$ cat src/rtl/progmem_loader_pkg.sv
// progmem_loader_pkg: shared types for the boot-time program-memory loader.
//   state_t       - loader FSM states
//   SYNC_BYTE_DEF - default frame start marker
//   len_t         - 16-bit image length (word count)
package progmem_loader_pkg;

  typedef enum logic [2:0] {
    S_IDLE,
    S_LEN_LO,
    S_LEN_HI,
    S_DATA,
    S_CSUM,
    S_DONE,
    S_ERR
  } state_t;

  localparam logic [7:0] SYNC_BYTE_DEF = 8'hA5;

  typedef logic [15:0] len_t;

endpackage

$ cat src/rtl/progmem_loader_if.sv
// progmem_loader_if: host byte stream plus program-memory write port.
//   in_data/in_valid/in_ready - byte stream, transfer on in_valid && in_ready
//   mem_we/mem_addr/mem_wdata - one-cycle word write strobe into progmem
// Modports: slave = loader side, master = host/memory side.
interface progmem_loader_if #(
  parameter int ADDR_W = 8
);
  logic [7:0]        in_data;
  logic              in_valid;
  logic              in_ready;
  logic              mem_we;
  logic [ADDR_W-1:0] mem_addr;
  logic [31:0]       mem_wdata;

  modport slave (
    input  in_data, in_valid,
    output in_ready, mem_we, mem_addr, mem_wdata
  );

  modport master (
    output in_data, in_valid,
    input  in_ready, mem_we, mem_addr, mem_wdata
  );
endinterface

$ cat src/rtl/progmem_word_assembler.sv
// progmem_word_assembler: packs four bytes into a little-endian 32-bit word.
//   clk        - clock
//   clear      - synchronous clear of the byte counter and partial word
//   byte_en    - byte accepted this cycle
//   byte_in    - the byte
//   word_valid - combinational pulse on the 4th byte of a word
//   word       - assembled word, valid with word_valid (byte0 in [7:0])
module progmem_word_assembler (
  input  logic        clk,
  input  logic        clear,
  input  logic        byte_en,
  input  logic [7:0]  byte_in,
  output logic        word_valid,
  output logic [31:0] word
);

  logic [1:0]  cnt;
  // Only the first three bytes need storage; the 4th is taken straight
  // from the input when the word is presented.
  logic [23:0] sreg;

  always_ff @(posedge clk) begin
    if (clear) begin
      cnt  <= 2'd0;
      sreg <= 24'd0;
    end else if (byte_en) begin
      cnt  <= cnt + 2'd1;
      sreg <= {byte_in, sreg[23:8]};
    end
  end

  assign word_valid = byte_en && !clear && (cnt == 2'd3);
  assign word       = {byte_in, sreg};

endmodule

$ cat src/rtl/progmem_loader.sv
// progmem_loader: boot-time writer for the core's instruction memory.
// Frame: SYNC_BYTE, LEN_LO, LEN_HI, N x 4 data bytes (little-endian words),
// and a trailing XOR checksum byte when PROGMEM_LOADER_CHECKSUM_EN is defined.
// Ports:
//   clk, reset  - clock, synchronous active-high reset
//   bus         - progmem_loader_if.slave: byte stream in, progmem write out
//   reload      - pulse in DONE/ERR to restart loading
//   core_reset  - holds the core in reset until the image is loaded
//   done, error - sticky status
module progmem_loader
  import progmem_loader_pkg::*;
#(
  parameter int         ADDR_W    = 8,
  parameter int         MAX_WORDS = 256,
  parameter logic [7:0] SYNC_BYTE = SYNC_BYTE_DEF
) (
  input  logic              clk,
  input  logic              reset,
  progmem_loader_if.slave   bus,
  input  logic              reload,
  output logic              core_reset,
  output logic              done,
  output logic              error
);

  state_t      state;
  logic [7:0]  len_lo;
  len_t        n_words;
  len_t        word_idx;
`ifdef PROGMEM_LOADER_CHECKSUM_EN
  logic [7:0]  csum;
`endif

  logic        accept;
  len_t        len_rx;
  logic        word_valid;
  logic [31:0] word;

  assign accept = bus.in_valid && bus.in_ready;
  assign len_rx = {bus.in_data, len_lo};

  // Counter is held clear outside DATA so every image starts word-aligned.
  progmem_word_assembler u_asm (
    .clk        (clk),
    .clear      (reset || (state != S_DATA)),
    .byte_en    (accept && (state == S_DATA)),
    .byte_in    (bus.in_data),
    .word_valid (word_valid),
    .word       (word)
  );

  always_ff @(posedge clk) begin
    if (reset) begin
      state         <= S_IDLE;
      bus.in_ready  <= 1'b1;
      bus.mem_we    <= 1'b0;
      bus.mem_addr  <= '0;
      bus.mem_wdata <= 32'd0;
      core_reset    <= 1'b1;
      done          <= 1'b0;
      error         <= 1'b0;
      len_lo        <= 8'd0;
      n_words       <= '0;
      word_idx      <= '0;
`ifdef PROGMEM_LOADER_CHECKSUM_EN
      csum          <= 8'd0;
`endif
    end else begin
      bus.mem_we <= 1'b0;
      case (state)
        S_IDLE: begin
          if (accept && (bus.in_data == SYNC_BYTE)) begin
            state <= S_LEN_LO;
`ifdef PROGMEM_LOADER_CHECKSUM_EN
            csum  <= 8'd0;
`endif
          end
        end
        S_LEN_LO: begin
          if (accept) begin
            len_lo <= bus.in_data;
            state  <= S_LEN_HI;
          end
        end
        S_LEN_HI: begin
          if (accept) begin
            n_words <= len_rx;
            // Compared wide so MAX_WORDS == 65536 still works.
            if (32'(len_rx) > 32'(MAX_WORDS)) begin
              state        <= S_ERR;
              bus.in_ready <= 1'b0;
              error        <= 1'b1;
            end else if (len_rx == 16'd0) begin
`ifdef PROGMEM_LOADER_CHECKSUM_EN
              state        <= S_CSUM;
`else
              state        <= S_DONE;
              bus.in_ready <= 1'b0;
              done         <= 1'b1;
              core_reset   <= 1'b0;
`endif
            end else begin
              state <= S_DATA;
            end
          end
        end
        S_DATA: begin
`ifdef PROGMEM_LOADER_CHECKSUM_EN
          if (accept) csum <= csum ^ bus.in_data;
`endif
          if (word_valid) begin
            bus.mem_we    <= 1'b1;
            bus.mem_addr  <= ADDR_W'(word_idx);
            bus.mem_wdata <= word;
            word_idx      <= word_idx + 16'd1;
            // Leaving DATA on the same edge as the final strobe keeps
            // core_reset asserted until that write lands.
            if (word_idx == n_words - 16'd1) begin
`ifdef PROGMEM_LOADER_CHECKSUM_EN
              state        <= S_CSUM;
`else
              state        <= S_DONE;
              bus.in_ready <= 1'b0;
              done         <= 1'b1;
              core_reset   <= 1'b0;
`endif
            end
          end
        end
`ifdef PROGMEM_LOADER_CHECKSUM_EN
        S_CSUM: begin
          if (accept) begin
            bus.in_ready <= 1'b0;
            if (bus.in_data == csum) begin
              state      <= S_DONE;
              done       <= 1'b1;
              core_reset <= 1'b0;
            end else begin
              state <= S_ERR;
              error <= 1'b1;
            end
          end
        end
`endif
        S_DONE, S_ERR: begin
          if (reload) begin
            state        <= S_IDLE;
            bus.in_ready <= 1'b1;
            done         <= 1'b0;
            error        <= 1'b0;
            core_reset   <= 1'b1;
            len_lo       <= 8'd0;
            n_words      <= '0;
            word_idx     <= '0;
          end
        end
        default: state <= S_IDLE;
      endcase
    end
  end

endmodule

$ cat src/flat_wrapper.sv
// flat-port wrapper written by rule: the top's interface ports become plain ports
module progmem_loader_flat import progmem_loader_pkg::*;
#(
  parameter int         ADDR_W    = 8,
  parameter int         MAX_WORDS = 256,
  parameter logic [7:0] SYNC_BYTE = SYNC_BYTE_DEF
)
  (clk, reset, reload, core_reset, done, error, bus_in_data, bus_in_valid, bus_in_ready, bus_mem_we, bus_mem_addr, bus_mem_wdata);
  progmem_loader_if #(.ADDR_W(ADDR_W)) bus_i ();
  input  logic clk;
  input  logic reset;
  input  logic reload;
  output logic core_reset;
  output logic done;
  output logic error;
  input wire logic [$bits(bus_i.in_data)-1:0] bus_in_data;
  input wire logic [$bits(bus_i.in_valid)-1:0] bus_in_valid;
  output wire logic [$bits(bus_i.in_ready)-1:0] bus_in_ready;
  output wire logic [$bits(bus_i.mem_we)-1:0] bus_mem_we;
  output wire logic [$bits(bus_i.mem_addr)-1:0] bus_mem_addr;
  output wire logic [$bits(bus_i.mem_wdata)-1:0] bus_mem_wdata;
  assign bus_i.in_data = bus_in_data;
  assign bus_i.in_valid = bus_in_valid;
  assign bus_in_ready = bus_i.in_ready;
  assign bus_mem_we = bus_i.mem_we;
  assign bus_mem_addr = bus_i.mem_addr;
  assign bus_mem_wdata = bus_i.mem_wdata;
  progmem_loader #(.ADDR_W(ADDR_W), .MAX_WORDS(MAX_WORDS), .SYNC_BYTE(SYNC_BYTE)) u_core (.clk(clk), .reset(reset), .bus(bus_i), .reload(reload), .core_reset(core_reset), .done(done), .error(error));
endmodule
$ cat config.mk
export PLATFORM = asap7
export DESIGN_NAME = progmem_loader_flat
export DESIGN_NICKNAME = d
export VERILOG_FILES = /design/src/rtl/progmem_loader_pkg.sv /design/src/rtl/progmem_loader_if.sv /design/src/rtl/progmem_word_assembler.sv /design/src/rtl/progmem_loader.sv /design/src/flat_wrapper.sv
export SDC_FILE = /design/constraint.sdc
export NUM_CORES = 1
export LEC_CHECK = 0
export BUFFER_PORTS_ARGS = -buffer_cell BUFx2_ASAP7_75t_R
export CORE_ASPECT_RATIO = 1.5
export CORE_UTILIZATION = 54
export CORNER = TC
export CTS_CLUSTER_SIZE = 30
export DETAILED_ROUTE_END_ITERATION = 16
export GPL_TIMING_DRIVEN = 0
export PLACE_DENSITY = 0.89
export SLEW_MARGIN = 20
export SYNTH_ARGS = -nofsm -noshare
export SYNTH_HDL_FRONTEND = slang
export SYNTH_SLANG_ARGS = --single-unit
$ cat constraint.sdc
# times in ps, capacitances in fF
create_clock -name clk -period 400 [get_ports clk]
set_input_delay 40 -clock clk [delete_from_list [all_inputs] [get_ports clk]]
set_output_delay 40 -clock clk [all_outputs]
set_load 1 [all_outputs]
==> run summary, run 1 <==
The share of total power in sequential cells came out at 42.8%. After routing the design area is 94.71 um2. The antenna diode count came out at 0. The count of maximum capacitance violations came out at 0. Across the whole layout, storage elements account for 33.24 um2.

The post-synthesis to final-layout area growth is 18.78%. Row generation in the floorplan step produced 54 rows. The leftover overflow at the end of global routing came out at 0. The count of clock tree sinks is 114. The critical hold path startpoint is bus_in_data[7]. The detail route stage leaves a number of antenna-violating nets equal to 0.

Entering global routing, the biggest net connects 17 pins. The largest voltage drop on the vdd net is 4979 uV. The top-level port count is 57. The instance count of the mapped netlist came out at 632. The final count of pins violating max slew came to 0. Clock-pin slew was measured on the worst setup and hold paths at 15 ps. The wire length of the first global-routing pass came out at 2.678 mm. Measured against its own limit, the worst slew margin works out to 71.88%.

The via count of the first global-routing pass came to 5582. The critical path endpoint category is a register. The depth of the CTS H-tree came out at 4. The weighted congestion at the end of routability-driven global placement is 0.5602.

The worst register-to-register path begins at u_core.state[2]$_SDFFE_PP0P_. Across all register-to-register paths, the minimum setup slack is 3 ps. The synthesized netlist net count is 644. The overall power of the completed layout came out at 0.7928 mW. The flow ran to the end, and the final reports show no timing, DRC or antenna violations. Synthesis instantiated 33 different standard cells from the library. STA puts the critical path data required time at 470 ps.

The share of synthesized area in the top cell type comes to 41.69%. The sequential fraction of the synthesis area is 41.69%. The clock reaches the later pin of the worst-skew pair after 84 ps. The final clock period utilization by the worst path came out at 99.24%. The detailed-route DRC error count is 0.

The startpoint kind of the worst setup timing path is a register. Port buffering added 54 buffers. The transition time at the pin with the least slew margin came out at 89.99 ps. The multi-input combinational cells in the finished layout cover a total of 38.99 um2.

The wire length per cell is 2.027 um. The detailed placer's ending HPWL is 1.252 mm. The logic gate share of total power came out at 2.9%. The fill cell total of the finished layout came out at 629. The path with the worst hold slack has its endpoint at u_core.bus.mem_wdata[31]$_SDFFE_PP0P_.

In this run the worst path has a maximum fanout of 9. The DRC marker count from the first detailed-route iteration is 138. The total via count after detailed routing came out at 6019. The total global routing track utilization came out at 10.53%. The share of layout cells above drive strength 1 is 39.65%. The final number of hold-violating endpoints came out at 0. The share of total power consumed by net switching came out at 22.35%.

The arrival time at the worst endpoint came out at 467 ps. The class of the most critical setup path is register to register. The longest clock path from root to sink contains 2 buffers.

TritonCTS built the clock tree. The static power due to leakage came out at 101.9 nW. The length in cells of the worst reg-to-reg path is 11. Setup violations remaining at the end of the flow were counted as 0. The TritonCTS buffer count is 17. The die is 11.92 um wide.

The region available for standard cell placement spans 144.1 um2. The switching power is 0.1772 mW. By area the synthesized netlist is led by DFFHQNx1_ASAP7_75t_R, OA211x2_ASAP7_75t_R, NAND2x1_ASAP7_75t_R, INVx1_ASAP7_75t_R, OA21x2_ASAP7_75t_R.

The total wire length after detailed routing came out at 1.717 mm. The top cell type by total area after synthesis is DFFHQNx1_ASAP7_75t_R. The mean instance size in the synthesized netlist is 0.1262 um2.

On the final layout, the worst clock skew is 5.392 ps. The per-cell via count in the routed design is 7.106. The power density relative to cell area came out at 8371 mW/mm2.

The vertical die dimension is 16.88 um. The worst hold slack is 6.007 ps. The count of TritonRoute iterations in the first routing pass is 4.

Once the floorplan was initialized, standard cells occupied 55.34% of the core. The die footprint is 201.3 um2. In this run the clock root is driven by a BUFx4_ASAP7_75t_R. The portion of total power attributed to the clock network came out at 54.3%. The worst hold path belongs to the class input pin to register.

The terminus of the critical flop-to-flop path is u_core.word_idx[14]$_SDFFE_PP0P_. For this run, the share of the core covered by cells in the final layout is 65.74%. Static timing analysis puts the maximum clock frequency at 2519 MHz.

The worst hold path stage count is 3. The cell area after technology mapping came out at 79.74 um2. The placed standard-cell area is 86.82 um2. The post-layout minimum cycle time is 397.0 ps. Cell internal power was estimated by the tool at 0.6156 mW. The final-stage net count is 738. In this run, synthesis produced a sequential element count of 114. The total of warnings raised by yosys came out at 1.
==> through the flow <==
step	instances	setup WS [ps]	setup TNS, ps
6_report	847	3.046	0
3_5_place_dp	794	-24.47	-43.08
2_1_floorplan	632	11.91	0
4_1_cts	841	1.225	0
5_1_grt	847	-3.396	-6.361
3_3_place_gp	794	-23.47	-39.74
==> metal layers <==
layer | GRT usage (%) | routed length, um
M2 | 20.56 | 541
M3 | 24.05 | 957
M6 | 0 | 0
M5 | 3.172 | 43
M7 | 0 | 0
M4 | 2.871 | 173
==> flip-flops by register name, indices dropped and copies added, names as in the netlist, 2 cells and up <==
register and cells:
u_core.bus.mem_wdata 32, u_core.u_asm.sreg 24, u_core.n_words 16, u_core.word_idx 16, u_core.bus.mem_addr 8, u_core.len_lo 8
u_core.state 3, u_core.u_asm.cnt 2
==> critical path, stage by stage (launching register included) <==
cell and delay [ps]:
DFFHQNx1_ASAP7_75t_R 55, BUFx6f_ASAP7_75t_R 24, INVx2_ASAP7_75t_R 11, OR3x1_ASAP7_75t_R 31
OR5x1_ASAP7_75t_R 52, BUFx6f_ASAP7_75t_R 25, INVx5_ASAP7_75t_R 11, AOI21x1_ASAP7_75t_R 22
OR4x1_ASAP7_75t_R 47, OR4x1_ASAP7_75t_R 41, XOR2x2_ASAP7_75t_R 36, AND2x4_ASAP7_75t_R 18
==> cell usage in the layout (no fill, tap or decap), drive strengths merged, types with 10 or more instances in the layout <==
cell / instances
OA21: 39
OA211: 63
XNOR2: 16
AND4: 18
AND3: 14
INV: 110
OAI21: 10
BUF: 137
NOR2: 31
NAND2: 54
AO21: 44
XOR2: 10
DFFHQN: 114
OR3: 30
==> how the worst max path moves through the flow <==
| stage | from | to | slack, ps |
|---|---|---|---|
| 2_1_floorplan | u_core.word_idx[2]$_SDFFE_PP0P_ | u_core.word_idx[14]$_SDFFE_PP0P_ | 12 |
| 3_5_place_dp | u_core.state[2]$_SDFFE_PP0P_ | u_core.word_idx[14]$_SDFFE_PP0P_ | -24 |
| 6_report | u_core.state[2]$_SDFFE_PP0P_ | u_core.word_idx[14]$_SDFFE_PP0P_ | 3 |
| 3_3_place_gp | u_core.state[2]$_SDFFE_PP0P_ | u_core.word_idx[14]$_SDFFE_PP0P_ | -23 |
| 4_1_cts | u_core.n_words[0]$_SDFFE_PP0P_ | u_core.done$_SDFFE_PP0P_ | 1 |
| 5_1_grt | u_core.state[2]$_SDFFE_PP0P_ | u_core.word_idx[12]$_SDFFE_PP0P_ | -3 |
==> synthesized netlist by cell type, drive strengths merged <==
master	count
AND4	18
DFFHQN	114
OA21	39
XNOR2	16
OAI21	10
AO21	44
AO221	1
OR3	30
BUF	41
AOI22	1
AOI21	9
AO32	5
AND3	14
NAND2	54
OR4	9
XOR2	10
NOR3	1
AND5	3
OA22	1
OR5	2
AO22	1
OR2	5
OA211	63
AOI211	1
NOR2	31
INV	100
AND2	9
==> power groups by stage <==
stage	registers [mW]	clock network, mW	logic, mW
after floorplan	0.350	0	0.0146
after global placement	0.350	0	0.0206
after detailed placement	0.350	0	0.0209
after CTS	0.340	0.430	0.0226
after global routing	0.339	0.443	0.0237
final	0.340	0.430	0.0230
==> repair_timing <==
action,in CTS,in global routing
hold buffers,9,0
pin swaps,3,2
hold endpoints to repair,16,0
endpoints found under the setup margin,4,4
resized for setup,1,4
setup buffers,6,6
==> layout make-up <==
cell class,count,area share (%)
Buffer,41,3.387
Multi-Input combinational cell,377,41.16
Timing Repair Buffer,75,5.958
Clock inverter,11,1.308
Sequential cell,114,35.10
Clock buffer,21,5.065
Inverter,100,4.695
Tap cell,108,3.325
==> kinds of logic (layout without fill, tap and decap cells) <==
group,Yosys count,after routing,synth area share (%)
and+or+nand+nor,176,176,20.15
AOI/OAI and AO/OA,175,175,23.48
buffers and inverters,141,248,9.435
xor gates and xnor gates,26,26,5.248
DFF,114,114,41.69
Note: power is estimated with default switching activity, not from simulation.
==> run 2, diff against run 1 <==
--- a/config.mk
+++ b/config.mk
@@ -12,6 +12,7 @@
 export CTS_CLUSTER_SIZE = 30
 export DETAILED_ROUTE_END_ITERATION = 16
 export GPL_TIMING_DRIVEN = 0
+export HOLD_SLACK_MARGIN = 15.0
 export PLACE_DENSITY = 0.89
 export SLEW_MARGIN = 20
 export SYNTH_ARGS = -nofsm -noshare
==> run 2 against run 1 <==
  * Clock-buffer cell count unchanged
  * Clock skew grew 0.29 ps
  * Combinational power up 11%
  * Sequential power hardly changed
  * Flip-flop and latch count unchanged
  * Final area up 1.2%
  * Global-route usage grew 0.17 points
  * Critical path depth did not move
  * Die area is the same
  * Worst hold slack gained 12 ps
  * Worst setup slack improved by 0.80 ps
==> run summary, run 2 (synthesis results as in run 1) <==
The flow ran to the end, and the final reports show no timing, DRC or antenna violations. The largest voltage drop on the vdd net is 4991 uV. The via count of the first global-routing pass is 5633. The maximum number of pins on one net before global-route repair came out at 17.

The weighted congestion at the end of routability-driven global placement is 0.5602. The tree is rooted in a BUFx4_ASAP7_75t_R. The worst slack after detailed placement is -24.47 ps. M3 is the most crowded layer. The library cell used most frequently in the layout, excluding fill and tap cells, is BUFx2_ASAP7_75t_R.

For this run, global-route usage on M3 was measured as 24.32%. In the layout the commonest cells are BUFx2_ASAP7_75t_R, DFFHQNx1_ASAP7_75t_R, INVx1_ASAP7_75t_R. The detailed placer's ending HPWL came out at 1.252 mm. The CTS tree is done. The TritonCTS buffer count is 17. The setup violation total in the final timing report is 0. The clock latency reported for the late side of the worst-skew pair is 84 ps.

The row count came out at 54. The number of buffers between clock root and the deepest sink is 2. The clock transition at the registers of the reported paths is 14 ps. The startpoint identified for the worst hold timing path is reset. In the global route stage, overall resource usage came out at 10.70%.

The area growth from synthesis to layout is 20.15%. The transition time at the pin with the least slew margin is 88.03 ps. From bottom edge to top edge, the die measures 16.88 um. The register-to-register setup slack is 4 ps. In this run the count of I/O pins placed on the die edge is 57. The die outline width is 11.92 um.

The worst setup path is of the register to register kind. The leftover overflow at the end of global routing is 0. After detailed routing, the average wire length per cell comes to 2.026 um. The accumulated negative setup slack came out at 0 ps. The count of clock tree sinks is 114. The wire length of the first global-routing pass is 2.717 mm. The maximum clock frequency came out at 2524 MHz.

The power density relative to cell area is 8308 mW/mm2. For this run, global-route usage on M2 was measured as 20.84%. The data required time at the worst endpoint came out at 470 ps. Along the worst path, the maximum fanout reaches 9. The worst setup path is launched from a register. The antenna diode count is 0. The arrival time at the worst endpoint is 466 ps.

Summed over all layers, the routed wires come to 1.746 mm. Of the available clock period, the critical path in the final layout requires 99.04%. For this block, the via count after detailed routing is 6074.

CTS built an H-tree with a depth of 4. The static power due to leakage came out at 103.0 nW. The detailed-route DRC error count is 0.

The net count of the finished layout is 753. The number of port buffers came out at 54. The share of layout cells above drive strength 1 came out at 40.85%. For this run, the share of the core covered by cells in the final layout is 66.49%. The die footprint came out at 201.3 um2.

The count of maximum capacitance violations is 0. The worst min-delay path category is input pin to register. STA classifies the critical path endpoint as a register. The worst hold slack came out at 17.73 ps. In this run, the number of DRC markers left after iteration 0 of detailed routing was 171. The initial core utilization came out at 55.34%. The number of nets still failing antenna checks after routing is 0. The M4 routing resource usage after global routing came out at 3.013%. The register containing the most flip-flops in the final layout is u_core.bus.mem_wdata. The count of TritonRoute iterations in the first routing pass is 4.

The source of the worst register-to-register timing path is u_core.state[2]$_SDFFE_PP0P_. The per-cell via count in the routed design is 7.046. The worst-case clock skew is 5.684 ps.

The worst path setup slack after routing is 3.842 ps. Tracing the worst setup path back leads to its startpoint at u_core.state[2]$_SDFFE_PP0P_. The worst slew margin relative to its limit came out at 72.49%. The post-layout minimum cycle time is 396.2 ps.

The final count of pins violating max slew came out at 0. In the final layout, the registers with the most flip-flops are u_core.bus.mem_wdata: 32 flops, u_core.u_asm.sreg: 24 flops. The final number of hold-violating endpoints came to 0.

The number of flip-flops in the largest register is 32. The placeable core region came out at 144.1 um2.
## run 2: metrics by stage
stage               std cells  total power [mW]  area [um2]
floorplan                 632            0.3645       79.74
global placement          794            0.3706       86.82
detailed placement        794            0.3708       86.82
CTS                       851            0.7943       94.78
global route              862            0.8079       95.81
finish                    862            0.7960       95.81
## run 2: layout make-up
cell class                 count  area (um2)
fill                         628       48.27
multi-input combinational    377       38.99
sequential                   114       33.24
timing repair buffer          90       6.736
clock buffer                  21       4.797
inverter                     100       4.447
buffer                        41       3.208
tap                          108       3.149
clock inverter                11       1.239
## run 2: timing repair
action                     4_1_cts  5_1_grt
gates cloned                     0        0
gates resized for setup          1        4
setup endpoints to repair        4        4
setup buffers                    6        6
hold endpoints to repair        21        5
hold buffers                    19        5
pin swaps                        3        2
## run 2: critical path: stages (launching register included)
cell,delay [ps]
DFFHQNx1_ASAP7_75t_R,55
BUFx6f_ASAP7_75t_R,24
INVx2_ASAP7_75t_R,11
OR3x1_ASAP7_75t_R,31
OR5x1_ASAP7_75t_R,52
BUFx6f_ASAP7_75t_R,25
INVx5_ASAP7_75t_R,11
AOI21x1_ASAP7_75t_R,22
OR4x1_ASAP7_75t_R,47
OR4x1_ASAP7_75t_R,41
XOR2x2_ASAP7_75t_R,36
AND2x4_ASAP7_75t_R,18
## run 2: path summary, 6_finish.rpt
kind / end / depth (start not counted)
max: u_core.word_idx[14]$_SDFFE_PP0P_ / 11
min: u_core.bus.mem_addr[5]$_SDFFE_PP0P_ / 4
max reg2reg: u_core.word_idx[14]$_SDFFE_PP0P_ / 11
min reg2reg: u_core.core_reset$_SDFFE_PP1P_ / 1
## run 2: layer usage
metal / wire [um] / vias to the layer above
M7: 0 / -
M6: 0 / 0
M5: 48 / 0
M4: 178 / 62
M3: 974 / 398
M2: 545 / 3263
M1: - / 2351
## run 2: power breakdown
group | switching, mW | internal [mW] | leakage [nW]
Sequential | 0.000144 | 0.339 | 24.9
Clock | 0.163 | 0.268 | 8.56
Combinational | 0.0159 | 0.00962 | 69.5
Total | 0.179 | 0.617 | 103
